--- config.mk ---
export PLATFORM = asap7
export DESIGN_NAME = multi_edge_detector
export DESIGN_NICKNAME = d
export VERILOG_FILES = /design/src/rtl/multi_edge_detector.sv
export SDC_FILE = /design/constraint.sdc
export NUM_CORES = 1
export LEC_CHECK = 0
export BUFFER_PORTS_ARGS = -buffer_cell BUFx3_ASAP7_75t_R
export CORE_ASPECT_RATIO = 1.1
export CORE_MARGIN = 1
export CORE_UTILIZATION = 40
export CORNER = TC
export DETAILED_ROUTE_END_ITERATION = 10
export MAX_ROUTING_LAYER = M5
export PLACE_DENSITY_LB_ADDON = 0.08
export SETUP_SLACK_MARGIN = 30.0
export SYNTH_ARGS = -nofsm -noshare
export SYNTH_HDL_FRONTEND = slang
export SYNTH_SLANG_ARGS = --single-unit
--- constraint.sdc ---
# times in ps, capacitances in fF
create_clock -name clk -period 448 [get_ports clk]
set_input_delay 89.6 -clock clk [delete_from_list [all_inputs] [get_ports clk]]
set_output_delay 89.6 -clock clk [all_outputs]
set_load 1 [all_outputs]
--- src/rtl/multi_edge_detector.sv ---
// multi_edge_detector: per-channel synchronised, glitch-filtered edge detector; sticky flags built only with MULTI_EDGE_DETECTOR_STICKY_EN
module multi_edge_detector #(
  parameter int CH          = 4,
  parameter int SYNC_STAGES = 2,
  parameter int FILTER      = 4
) (
  input  logic            clk,
  input  logic            i_rst_n,
  input  logic            i_sclr,
  input  logic            i_en,
  input  logic [CH-1:0]   i_dat,
  input  logic [2*CH-1:0] i_mode,
  input  logic [CH-1:0]   i_ack,
  output logic [CH-1:0]   o_level,
  output logic [CH-1:0]   o_pulse,
  output logic [CH-1:0]   o_pending,
  output logic [CH-1:0]   o_overrun,
  output logic            o_irq
);
  localparam int CW = FILTER > 1 ? $clog2(FILTER) : 1;
  localparam logic [CW-1:0] LAST = CW'(FILTER - 1);
  logic [CH-1:0] sync_q [SYNC_STAGES];
  logic [CW-1:0] cnt_q [CH];
  logic [CW-1:0] cnt_n [CH];
  logic [CH-1:0] sdat, tog, pulse_n;
  assign sdat = sync_q[SYNC_STAGES-1];
  // synchroniser chain runs every cycle, independent of i_en
  always_ff @(posedge clk or negedge i_rst_n)
    if (!i_rst_n)
      for (int k = 0; k < SYNC_STAGES; k++) sync_q[k] <= '0;
    else if (i_sclr)
      for (int k = 0; k < SYNC_STAGES; k++) sync_q[k] <= '0;
    else begin
      sync_q[0] <= i_dat;
      for (int k = 1; k < SYNC_STAGES; k++) sync_q[k] <= sync_q[k-1];
    end
  // filter: a level is accepted once the mismatch has held FILTER enabled cycles
  always_comb begin
    tog = '0;
    pulse_n = '0;
    for (int c = 0; c < CH; c++) begin
      tog[c] = i_en && sdat[c] != o_level[c] && cnt_q[c] == LAST;
      pulse_n[c] = tog[c] && (sdat[c] ? i_mode[2*c] : i_mode[2*c+1]);
      cnt_n[c] = !i_en ? cnt_q[c] : (sdat[c] == o_level[c] || tog[c]) ? '0 : cnt_q[c] + 1'b1;
    end
  end
  // filtered level, counters and registered event pulse
  always_ff @(posedge clk or negedge i_rst_n)
    if (!i_rst_n) begin
      o_level <= '0;
      o_pulse <= '0;
      for (int c = 0; c < CH; c++) cnt_q[c] <= '0;
    end else if (i_sclr) begin
      o_level <= '0;
      o_pulse <= '0;
      for (int c = 0; c < CH; c++) cnt_q[c] <= '0;
    end else begin
      o_level <= o_level ^ tog;
      o_pulse <= pulse_n;
      for (int c = 0; c < CH; c++) cnt_q[c] <= cnt_n[c];
    end
`ifdef MULTI_EDGE_DETECTOR_STICKY_EN
  // sticky flags: a new event wins over a coincident ack; frozen while disabled
  always_ff @(posedge clk or negedge i_rst_n)
    if (!i_rst_n) begin
      o_pending <= '0;
      o_overrun <= '0;
    end else if (i_sclr) begin
      o_pending <= '0;
      o_overrun <= '0;
    end else if (i_en) begin
      o_pending <= pulse_n | (o_pending & ~i_ack);
      o_overrun <= (pulse_n & o_pending) | (o_overrun & ~i_ack);
    end
  assign o_irq = |o_pending;
`else
  logic unused_ack;
  assign unused_ack = |i_ack;
  assign o_pending = '0;
  assign o_overrun = '0;
  assign o_irq = 1'b0;
`endif
endmodule

# --- Yosys cells after proc, flatten, opt, wreduce, memory -nomap -nowiden ---
# Cells that the tools add are included.
totals:
  ff_bits: 24
  in_bits: 20
  word_cells: 58
op_classes:
  addsub: 4
  eq_ne: 12
  muxes: 16
  n_bitwise: 1
  n_reduce_logical: 17
op_table:
  columns: ["operator", "n"]
  rows:
  - ["two-way mux 2 bit", 8]
  - ["two-way mux 8 bit", 2]
  - ["logical AND 1 bit", 12]
  - ["adder 2 x 1 -> 2 bit, second input constant", 4]
  - ["equality test 2 bit, second input constant", 4]
  - ["two-way mux 4 bit", 2]
  - ["equality test 1 bit", 4]
  - ["logical OR 1 bit", 4]
  - ["two-way mux 1 bit", 4]
  - ["!= test 1 bit", 4]
  - ["XOR 4 bit", 1]
  - ["nonzero test 2 bit", 1]

# --- Depth between registers and ports, before layout ---
# Gate-level depths: netlist (run 1).
logic_depth:
  word_depth: 7
  mapped_depth: 4
  ltp_nobuf: 3

# --- Worst setup path before layout (run 1) ---
# No wires, ideal clock.
synth_path:
  kind: "input to register"
  from: "input i_en"
  to: "register cnt_q[1] (netlist bit)"
  setup_ps: 27.4
  arrival_time_ps: 163.7
  required_time_ps: 420.6
  slack_ps: 256.9
  cell_stages: 3
  n_path_buf: 0
  path_cell_list: "INVx2 > OR5x1 > NAND3x1"
synth_via:
  elab_chain_cells: 6
synth_lines:
  columns: ["element", "line", "text"]
  rows:
  - ["start, declared", "10", "input logic i_en,"]
  - ["logical AND 1 bit (2 in a row)", "42", "tog[c] = i_en && sdat[c] != o_level[c] && cnt_q[c] == LAST;"]
  - ["logical OR 1 bit", "44", "cnt_n[c] = !i_en ? cnt_q[c] : (sdat[c] == o_level[c] || tog[c]) ? '0 : cnt_q[c] + 1'b1;"]
  - ["two-way mux 2 bit (2 in a row)", "44", null]
  - ["two-way mux 8 bit", "53", "end else if (i_sclr) begin"]
  - ["end, declared", "23", "logic [CW-1:0] cnt_q [CH];"]
# Several ways; a longest one is shown, not always the timed one. The select of a mux whose other input is x is not followed.
# A chain may end at the register's enable or synchronous reset.

# --- Worst setup path after layout (run 1) ---
layout_path:
  from: "register o_level[3]"
  to: "output o_level[3]"
layout_lines:
  columns: ["element", "line", "text"]
  rows:
  - ["start, declared", "14", "output logic [CH-1:0] o_level,"]
  - ["start signal, assigned", "58", "o_level <= o_level ^ tog;"]
# No word-level cell between the ends.

==> results by group, run 1 <==
Synth
  • Syn Area/Cell: 0.143 µm²
  • Simple-Gate Fraction of Synth Area: 24.4%
  • Post-synthesis register bit count: 24
  • Mapped Area: 18.0 µm²
  • Asr flop ratio synth: 100%
  • Yosys cell types: 28
  • YS warnings: 1
  • Sequential area share after synthesis: 50.6%
  • Top_reg_cell synth: DFFASRHQNx1
  • XOR/XNOR Fraction of Synth Area: 3.65%
  • Mapped Cells: 126
  • Largest family of logic cells by synthesized area: simple AND/OR/NAND/NOR gates
  • Adder-cell area share of the yosys netlist: 0%
  • Complex-gate fraction of the synthesized area: 10.2%

Worst setup path
  • Worst Path Max Fanout: 3
  • Setup CP Type: flop to output port
  • Req. time, crit path: 358 ps
  • CP arrival: 172 ps
  • CP Launch Type: flop
  • Max incr delay on CP: 78 ps
  • Setup crit end kind: output port
  • Reg-to-reg slack, setup: 253 ps
  • Critical-path cell list: INVx1 -> BUFx3
  • Slowest CP cell: DFFASRHQNx1

Global route
  • First-pass GRT wire length: 511 µm
  • GRT Residual Overflow: 0
  • Overall Global Routing Usage: 7.09%
  • Vias in the first global route: 1,204
  • Largest net degree at the start of global routing: 25

Clock tree
  • Clock sink count: 24
  • TritonCTS Buffers: 3
  • CTS H-tree depth: 1
  • Setup Fix Bufs, Post-CTS: 0
  • Post-CTS sizing: 0
  • CTS root buf: BUFx2
  • Clock Tree Buf Depth: 2
  • Cts hold-fix bufs: 0
  • CTS tree: done
  • Clock insertion delay at the later pin of the skew report: 50 ps
  • Clock transition at path regs: 42 ps

Pwr
  • Pwr dens: 3810 nW/µm²
  • PnR Total Power: 84.7 µW
  • Total leakage power: 0.0146 µW
  • Worst IR Drop VDD: 0.000984 V

Timing
  • Tightest Pin Transition: 78.0 ps
  • Setup TNS Final: 0 ps
  • Hold_ws: 37.0 ps
  • Pins Over Slew Limit: 0
  • Max_slew headroom: 75.6%
  • Fin. Hold Viols: 0
  • Clk_skew: 5.35 ps
  • Unrepaired setup endpoints after global routing: no
  • FMAX: 3830 MHz
  • Min Clock Period, post-route: 261 ps
  • Final period utilization: 58.3%
  • Post-layout worst setup margin: 187 ps
  • # setup viols final: 0

Place
  • Placer Congestion: 0.503
  • Post-Place Cells: 218
  • Detailed Place HPWL: 237 µm
  • IO Port Bufs: 23
  • Pre-CTS WS: 204 ps

Route
  • DRT Pass-1 Iters: 3
  • Vias per cell: 5.53
  • Routed WL per cell: 1.40 µm
  • DRC: 0
  • Initial DRC count: 20
  • Final ANT Viol Nets: 0
  • Via Count: 1,227
  • Routed WL: 311 µm

Layout
  • Area Growth Syn to Fin: 23.8%
  • # diodes: 0
  • Final nets: 193
  • Non-Filler Instances: 222
  • Share of post-route cells with drive strength above 1: 27.3%

Floorplanning
  • FP Rows: 25
  • CORE AREA: 42.6 µm²
  • IO Count: 37
  • Die Ht: 9.03 µm
  • Die X-Extent: 8.39 µm
  • DIE AREA: 75.8 µm²
  • Initial core utilization: 42.2%

Status
  • Outcome: finished clean

Worst hold path
  • Hold Path Class: input pin to asynchronous set/reset pin

Job
  • Max cap viols: 0
==> logic make-up (layout without fill, tap and decap cells) <==
group           after synthesis  after routing
compound gates               16             16
xor+xnor                      4              4
buf+inv                      33             48
flops                        24             24
other cells                   2             33
simple gates                 47             47
==> state kept, by name, summed over array words and instances (netlist names) <==
register and flops:
sdat 4, o_pulse 4, cnt_q 8, sync_q 4, o_level 4
==> stage by stage <==
stage          area (µm²)  util (%)
6_report             22.2      52.2
3_5_place_dp         21.9      51.2
2_1_floorplan        19.3         -
3_3_place_gp         21.9      51.2
5_1_grt              22.2      52.2
4_1_cts              22.2      52.2
==> worst max-delay path: cells and delay by family (launching register included) <==
family	cells	cell delay, ps
DFF	1	78
buffers and inverters	2	45
==> worst paths after layout <==
path	startpoint	endpoint	cells past startpoint
worst max-delay path	o_level[3]	o_level[3]	2
worst min register to register	sync_q[4]	sdat[0]	1
max in group asynchronous	i_rst_n	sdat[1]	1
min in group clk	i_dat[2]	sync_q[6]	2
worst max register to register	o_level[3]	cnt_q[1]	3
worst min-delay path	i_rst_n	cnt_q[5]	1
==> routing by layer <==
layer | vias up | wire (µm) | track usage, %
M1 | 469 | - | -
M2 | 664 | 99 | 9.96
M3 | 68 | 162 | 12.2
M4 | 26 | 24 | 1.52
M5 | 0 | 24 | 2.75
M6 | 0 | 0 | -
M7 | - | 0 | -
==> final cells by class <==
cell class	instances	area, µm²
tie cells	33	1.44
well taps	50	1.46
multi-input cells	67	6.88
flip-flops and latches	24	9.10
clock buffers	4	0.394
fillers	257	20.4
inverters	21	0.962
repair buffers	23	2.01
==> synth_stat cells, types with 2 or more instances <==
library cell  number  area, µm²
AND2x2             5      0.437
AND3x1            14       1.22
AND4x1             6      0.612
AO21x1             4      0.350
AO221x2            2      0.321
AOI21x1            2      0.233
BUFx2              9      0.656
BUFx3              2      0.175
DFFASRHQNx1       24       9.10
INVx1             19      0.831
NOR2x1            12       1.05
OA211x2            4      0.467
OA21x2             2      0.204
OR3x1              2      0.175
OR4x1              4      0.408
XOR2x2             3      0.481
==> cell usage in the layout, fill, tap and decap left out, types with 3 or more instances in the layout <==
cell type / netlist / final
TIEHIx1: 1 / 24
AND4x1: 6 / 6
BUFx3: 2 / 23
AND2x2: 5 / 5
AO21x1: 4 / 4
TIELOx1: 1 / 9
INVx1: 19 / 19
OA211x2: 4 / 4
DFFASRHQNx1: 24 / 24
BUFx2: 9 / 3
NOR2x1: 12 / 12
OR4x1: 4 / 4
XOR2x2: 3 / 3
AND3x1: 14 / 14
==> report_power, final <==
| part | switching [µW] | total (µW) | internal [µW] |
|---|---|---|---|
| logic | 7.56 | 12.1 | 4.51 |
| registers | 1.14 | 39.0 | 37.9 |
| clock network | 19.1 | 33.6 | 14.4 |
| total | 27.8 | 84.7 | 56.8 |
No activity file was read; power rests on OpenSTA's default activity.
==> run 2, diff against run 1 <==
ABC_AREA = 1   (was default)
clock period = 260 ps   (was 448 ps; I/O delays follow)
==> run 2 against run 1 <==
Against the previous run: critical path depth unchanged; first-iteration DRC count down 45%; final area up 7.1%; non-clock buffer count up 3; power up 110%; register-to-register slack worse by 180 ps; cell count up 7.2%; clock skew down 0.75 ps.
==> results by group, run 2 <==
Place
  • Pre-CTS WS: 51.3 ps
  • Detailed Place HPWL: 240 µm
  • Placer Congestion: 0.553
  • IO Port Bufs: 23

Timing
  • Clk_skew: 4.59 ps
  • Post-layout worst setup margin: 35.0 ps
  • # setup viols final: 0
  • Setup TNS Final: 0 ps
  • Max_slew headroom: 75.5%
  • Hold_ws: 9.44 ps
  • Fin. Hold Viols: 0
  • Pins Over Slew Limit: 0
  • Unrepaired setup endpoints after global routing: no
  • FMAX: 4440 MHz
  • Final period utilization: 86.5%
  • Min Clock Period, post-route: 225 ps
  • Tightest Pin Transition: 78.4 ps

Synth
  • Adder-cell area share of the yosys netlist: 0%
  • Top post-synthesis cells by count: 24 x DFFASRHQNx1, 20 x NOR2x1, 19 x NAND2x1, 18 x INVx1, 11 x AOI21x1
  • XOR/XNOR Fraction of Synth Area: 0.830%
  • Synth top area share: 47.1%
  • Top-count cell post-synth: DFFASRHQNx1
  • Mapped Area: 19.3 µm²
  • Top_reg_cell synth: DFFASRHQNx1
  • Complex-gate fraction of the synthesized area: 13.3%
  • Post-synthesis register bit count: 24
  • Largest family of logic cells by synthesized area: simple AND/OR/NAND/NOR gates
  • Largest area contributor in the netlist: DFFASRHQNx1
  • Mapped Cells: 136
  • Simple-Gate Fraction of Synth Area: 29.3%
  • Yosys cell types: 20
  • Syn Area/Cell: 0.142 µm²
  • YS warnings: 1
  • Sequential area share after synthesis: 47.1%
  • Synth area leaders: DFFASRHQNx1 47%, NOR2x1 9.0%, NAND2x1 8.6%
  • Asr flop ratio synth: 100%

Route
  • Routed WL: 312 µm
  • DRC: 0
  • Initial DRC count: 11
  • Routed WL per cell: 1.31 µm
  • Vias per cell: 5.09
  • Via Count: 1,212
  • Final ANT Viol Nets: 0
  • DRT Pass-1 Iters: 2

Global route
  • Largest net degree at the start of global routing: 25
  • GRT Residual Overflow: 0
  • Overall Global Routing Usage: 6.82%
  • Vias in the first global route: 1,245
  • First-pass GRT wire length: 543 µm

Job
  • Max cap viols: 0

Layout
  • # diodes: 0
  • Biggest register: cnt_q
  • Final core occ: 51.5%
  • Share of post-route cells with drive strength above 1: 22.6%
  • Final nets: 207
  • Fillers: 279
  • Flip-flop and latch area: 9.10 µm²
  • Commonest non-fill, non-tap cells in the layout: 25 x BUFx3, 24 x DFFASRHQNx1, 24 x TIEHIx1, 20 x NOR2x1, 19 x NAND2x1
  • Multi-input gate area: 8.38 µm²
  • Area Growth Syn to Fin: 23.3%
  • Commonest non-fill, non-tap cell in the layout: BUFx3
  • Max FFs per register: 8

Clock tree
  • TritonCTS Buffers: 3
  • CTS H-tree depth: 1
  • Clock insertion delay at the later pin of the skew report: 51 ps
  • Clock Tree Buf Depth: 2
  • CTS tree: done
  • Clock transition at path regs: 44 ps
  • Clock sink count: 24
  • CTS root buf: BUFx2

Pwr
  • Worst IR Drop VDD: 0.00185 V
  • Total leakage power: 0.0150 µW
  • Pwr dens: 7600 nW/µm²

Worst setup path
  • Setup crit end kind: output port
  • CP Launch Type: flop
  • Worst Path Max Fanout: 4
  • CP arrival: 173 ps
  • Setup CP Type: flop to output port
  • Req. time, crit path: 208 ps

Floorplanning
  • Die Ht: 9.29 µm
  • IO Count: 37
  • CORE AREA: 46.2 µm²
  • Die X-Extent: 8.63 µm
  • FP Rows: 26
  • DIE AREA: 80.2 µm²
  • Initial core utilization: 41.8%

Worst hold path
  • Hold Path Class: input pin to flop

Status
  • Outcome: finished clean
==> run 2: cell count changes in the layout (fill, tap and decap cells not counted), sizes merged, moves of 4 or more <==
| cell | previous run | this run |
|---|---|---|
| AND3 | 14 | 2 |
| AND4 | 6 | 0 |
| AOI21 | 2 | 11 |
| NAND2 | 0 | 19 |
| NAND3 | 1 | 8 |
| NOR2 | 12 | 20 |
| OA211 | 4 | 0 |
| OAI21 | 0 | 4 |
| OR4 | 5 | 0 |
==> run 2: power by group <==
group	internal [µW]	switching, µW	total (µW)	leakage (µW)
registers	78.9	10.3	89.2	0.00356
clock network	13.7	35.3	48.9	0.000281
logic	17.1	26.0	43.1	0.0112
total	110	71.6	181	0.0150
==> run 2: cell families (layout without fill, tap and decap cells) <==
kind of cell           Yosys count  in the layout
AO/OA/AOI/OAI                   21             21
XOR/XNOR                         1              1
buffers and inverters           30             49
flip-flops                      24             24
other                            2             33
AND/OR/NAND/NOR                 58             58
==> run 2: area by class of cell <==
| type | instances | area share (%) |
|---|---|---|
| repair buffers | 26 | 9.48 |
| well taps | 52 | 6.36 |
| tie cells | 33 | 6.06 |
| clock buffers | 3 | 0.917 |
| multi-input cells | 80 | 35.2 |
| flip-flops and latches | 24 | 38.2 |
| clock inverters | 1 | 0.306 |
| inverters | 19 | 3.55 |
==> run 2: timing repair <==
action	in CTS	in global routing
hold endpoints to repair	18	0
resized for setup	0	0
endpoints found under the setup margin	0	1
setup buffers	0	1
hold buffers	1	0
==> run 2: routing by layer <==
metal  up-vias  global-route usage (%)  wire (µm)
M4          21                    1.41         14
M6           0                       -          0
M7           -                       -          0
M1         477                       -          -
M5           0                    2.34         15
M2         670                    10.5        121
M3          44                    11.2        160
==> run 2: worst paths after layout <==
| path | start | endpoint | slack (ps) | cells after the start |
|---|---|---|---|---|
| setup / recovery | o_level[0] | o_level[0] | 35 | 2 |
| hold / removal | i_dat[0] | sync_q[4] | 9 | 2 |
| setup reg to reg | sdat[2] | o_pulse[2] | 75 | 4 |
| hold reg to reg | sync_q[4] | sdat[0] | 48 | 1 |
| max in group asynchronous | i_rst_n | o_level[2] | 220 | 2 |
| min in group asynchronous | i_rst_n | o_pulse[1] | 14 | 2 |
==> run 2: critical path: stages (launching register included) <==
cell	delay, ps
DFFASRHQNx1	80
INVx1	21
BUFx3	21
==> run 2: through the flow <==
step                area (µm²)  std cells  power (µW)
floorplan                 20.7        167         126
CTS                       23.8        237         183
detailed placement        23.4        232         135
global placement          23.4        232         134
finish                    23.8        238         181
global route              23.8        238         188
==> run 3, diff against run 2 <==
BUFFER_PORTS_ARGS = -buffer_cell BUFx2_ASAP7_75t_R   (was -buffer_cell BUFx3_ASAP7_75t_R)
CORE_UTILIZATION = 54   (was 40)
REMOVE_ABC_BUFFERS = 1   (was default)
==> run 3 against run 2 <==
Against the previous run: clock power increased by 17%; via count is 3.0% lower; die area down 20%; cell count down 4.2%; critical endpoint unchanged; routed wire length is 7.1% lower; core utilization up 17 points; highest routed layer unchanged; sequential share of layout area increased by 1.0 points; non-clock buffer count decreased by 2; flip-flop and latch count stayed put; worst setup slack improved by 2.5 ps; final area is 2.6% lower.
==> results by group, run 3 (same netlist as run 2, synthesis figures left out) <==
Status
  • Outcome: finished clean

Layout
  • Biggest register: cnt_q
  • Share of post-route cells with drive strength above 1: 21.7%
  • Final nets: 205
  • Max FFs per register: 8
  • Commonest non-fill, non-tap cells in the layout: 26 x BUFx2, 24 x DFFASRHQNx1, 24 x TIEHIx1, 20 x NOR2x1, 19 x NAND2x1
  • Commonest non-fill, non-tap cell in the layout: BUFx2
  • # diodes: 0
  • Final core occ: 68.9%
  • Area Growth Syn to Fin: 20.1%

Job
  • Max cap viols: 0

Place
  • Pre-CTS WS: 28.4 ps
  • Placer Congestion: 0.525
  • Detailed Place HPWL: 226 µm
  • IO Port Bufs: 23

Clock tree
  • CTS tree: done
  • Post-CTS sizing: 0
  • Cts hold-fix bufs: 0
  • Clock transition at path regs: 40 ps
  • Setup Fix Bufs, Post-CTS: 0
  • TritonCTS Buffers: 3
  • CTS root buf: BUFx2
  • Clock sink count: 24
  • CTS H-tree depth: 1
  • Clock Tree Buf Depth: 2
  • Clock insertion delay at the later pin of the skew report: 50 ps

Floorplanning
  • DIE AREA: 63.8 µm²
  • Die X-Extent: 7.71 µm
  • Die Ht: 8.28 µm
  • CORE AREA: 33.7 µm²
  • FP Rows: 22
  • IO Count: 37
  • Initial core utilization: 57.4%

Route
  • DRT Pass-1 Iters: 3
  • Vias per cell: 5.16
  • M4 WL: 24 µm
  • DRC: 0
  • Final ANT Viol Nets: 0
  • DRT M2 WL: 104 µm
  • Via Count: 1,176
  • Initial DRC count: 12
  • Routed WL per cell: 1.27 µm
  • Routed length on M3: 147 µm
  • Routed WL: 290 µm

Timing
  • Pins Over Slew Limit: 0
  • Unrepaired setup endpoints after global routing: no
  • Fin. Hold Viols: 0
  • Setup TNS Final: 0 ps
  • Post-layout worst setup margin: 37.5 ps
  • # setup viols final: 0
  • Max_slew headroom: 68.2%
  • Tightest Pin Transition: 102 ps
  • Final period utilization: 85.6%
  • Clk_skew: 4.21 ps
  • FMAX: 4500 MHz
  • Min Clock Period, post-route: 222 ps
  • Hold_ws: 9.64 ps

Pwr
  • Net Sw Power: 68.6 µW
  • Pwr dens: 8090 nW/µm²
  • Switch share: 36.5%
  • Worst IR Drop VDD: 0.00602 V
  • Total leakage power: 0.0139 µW
  • Sequential share of power: 47.5%
  • Internal power: 119 µW
  • PnR Total Power: 188 µW
  • Clock power frac: 30.5%
  • Logic pwr share: 22.0%

Global route
  • Vias in the first global route: 1,185
  • Largest net degree at the start of global routing: 25
  • GRT Residual Overflow: 0
  • Overall Global Routing Usage: 7.87%
  • First-pass GRT wire length: 488 µm

Worst setup path
  • Worst Setup EP: o_level[0]
  • R2r worst-path depth: 4
  • CP arrival: 170 ps
  • Setup CP Type: flop to output port
  • FF-to-FF End: o_pulse[2]
  • Worst Setup SP: o_level[0]
  • Setup crit end kind: output port
  • Req. time, crit path: 208 ps
  • Worst Path Max Fanout: 4
  • Reg-to-reg slack, setup: 78 ps
  • RR Startpoint: sdat[2]
  • CP Launch Type: flop

Worst hold path
  • Hold Path Class: input pin to asynchronous set/reset pin
## run 3: power groups by stage
| stage | sequential (µW) | combinational, µW | clock, µW |
|---|---|---|---|
| 2_1_floorplan | 90.9 | 29.8 | 0 |
| 3_3_place_gp | 91.7 | 40.2 | 0 |
| 3_5_place_dp | 92.1 | 41.1 | 0 |
| 4_1_cts | 89.4 | 41.3 | 58.4 |
| 5_1_grt | 89.9 | 43.9 | 61.6 |
| 6_report | 89.2 | 41.2 | 57.2 |
## run 3: worst min-delay path by stage
| stage | endpoint | start | depth (start not counted) | slack [ps] |
|---|---|---|---|---|
| after floorplan | cnt_q[0] | i_rst_n | 0 | 31 |
| after global placement | sdat[3] | sync_q[7] | 1 | 50 |
| after detailed placement | sdat[3] | sync_q[7] | 1 | 50 |
| after CTS | o_pulse[3] | i_rst_n | 1 | 10 |
| after global routing | sync_q[6] | i_dat[2] | 2 | 9 |
| final | cnt_q[5] | i_rst_n | 1 | 10 |
## run 3: cell type report
cell class	count	area [µm²]
clock buffer	4	0.394
tap	44	1.28
tie	33	1.44
inverter	19	0.846
multi-input combinational	80	8.38
timing repair buffer	24	1.76
sequential	24	9.10
fill	195	10.5
## run 3: per-layer routing
layer	up-vias	share of wire [%]	global-route usage [%]
M7	-	0	-
M6	0	0	-
M5	0	4.8	2.91
M4	20	8.3	1.64
M3	57	51	12.6
M2	626	36	12.3
M1	473	-	-
## run 3: per-stage QoR
stage	cell area, µm²	cells
after floorplan	19.8	156
after global placement	22.8	224
after detailed placement	22.8	224
after CTS	23.2	228
after global routing	23.2	228
final	23.2	228
## run 3: critical path: stages, from the launching register on
cell and delay [ps]:
DFFASRHQNx1 79, INVx1 20, BUFx2 22
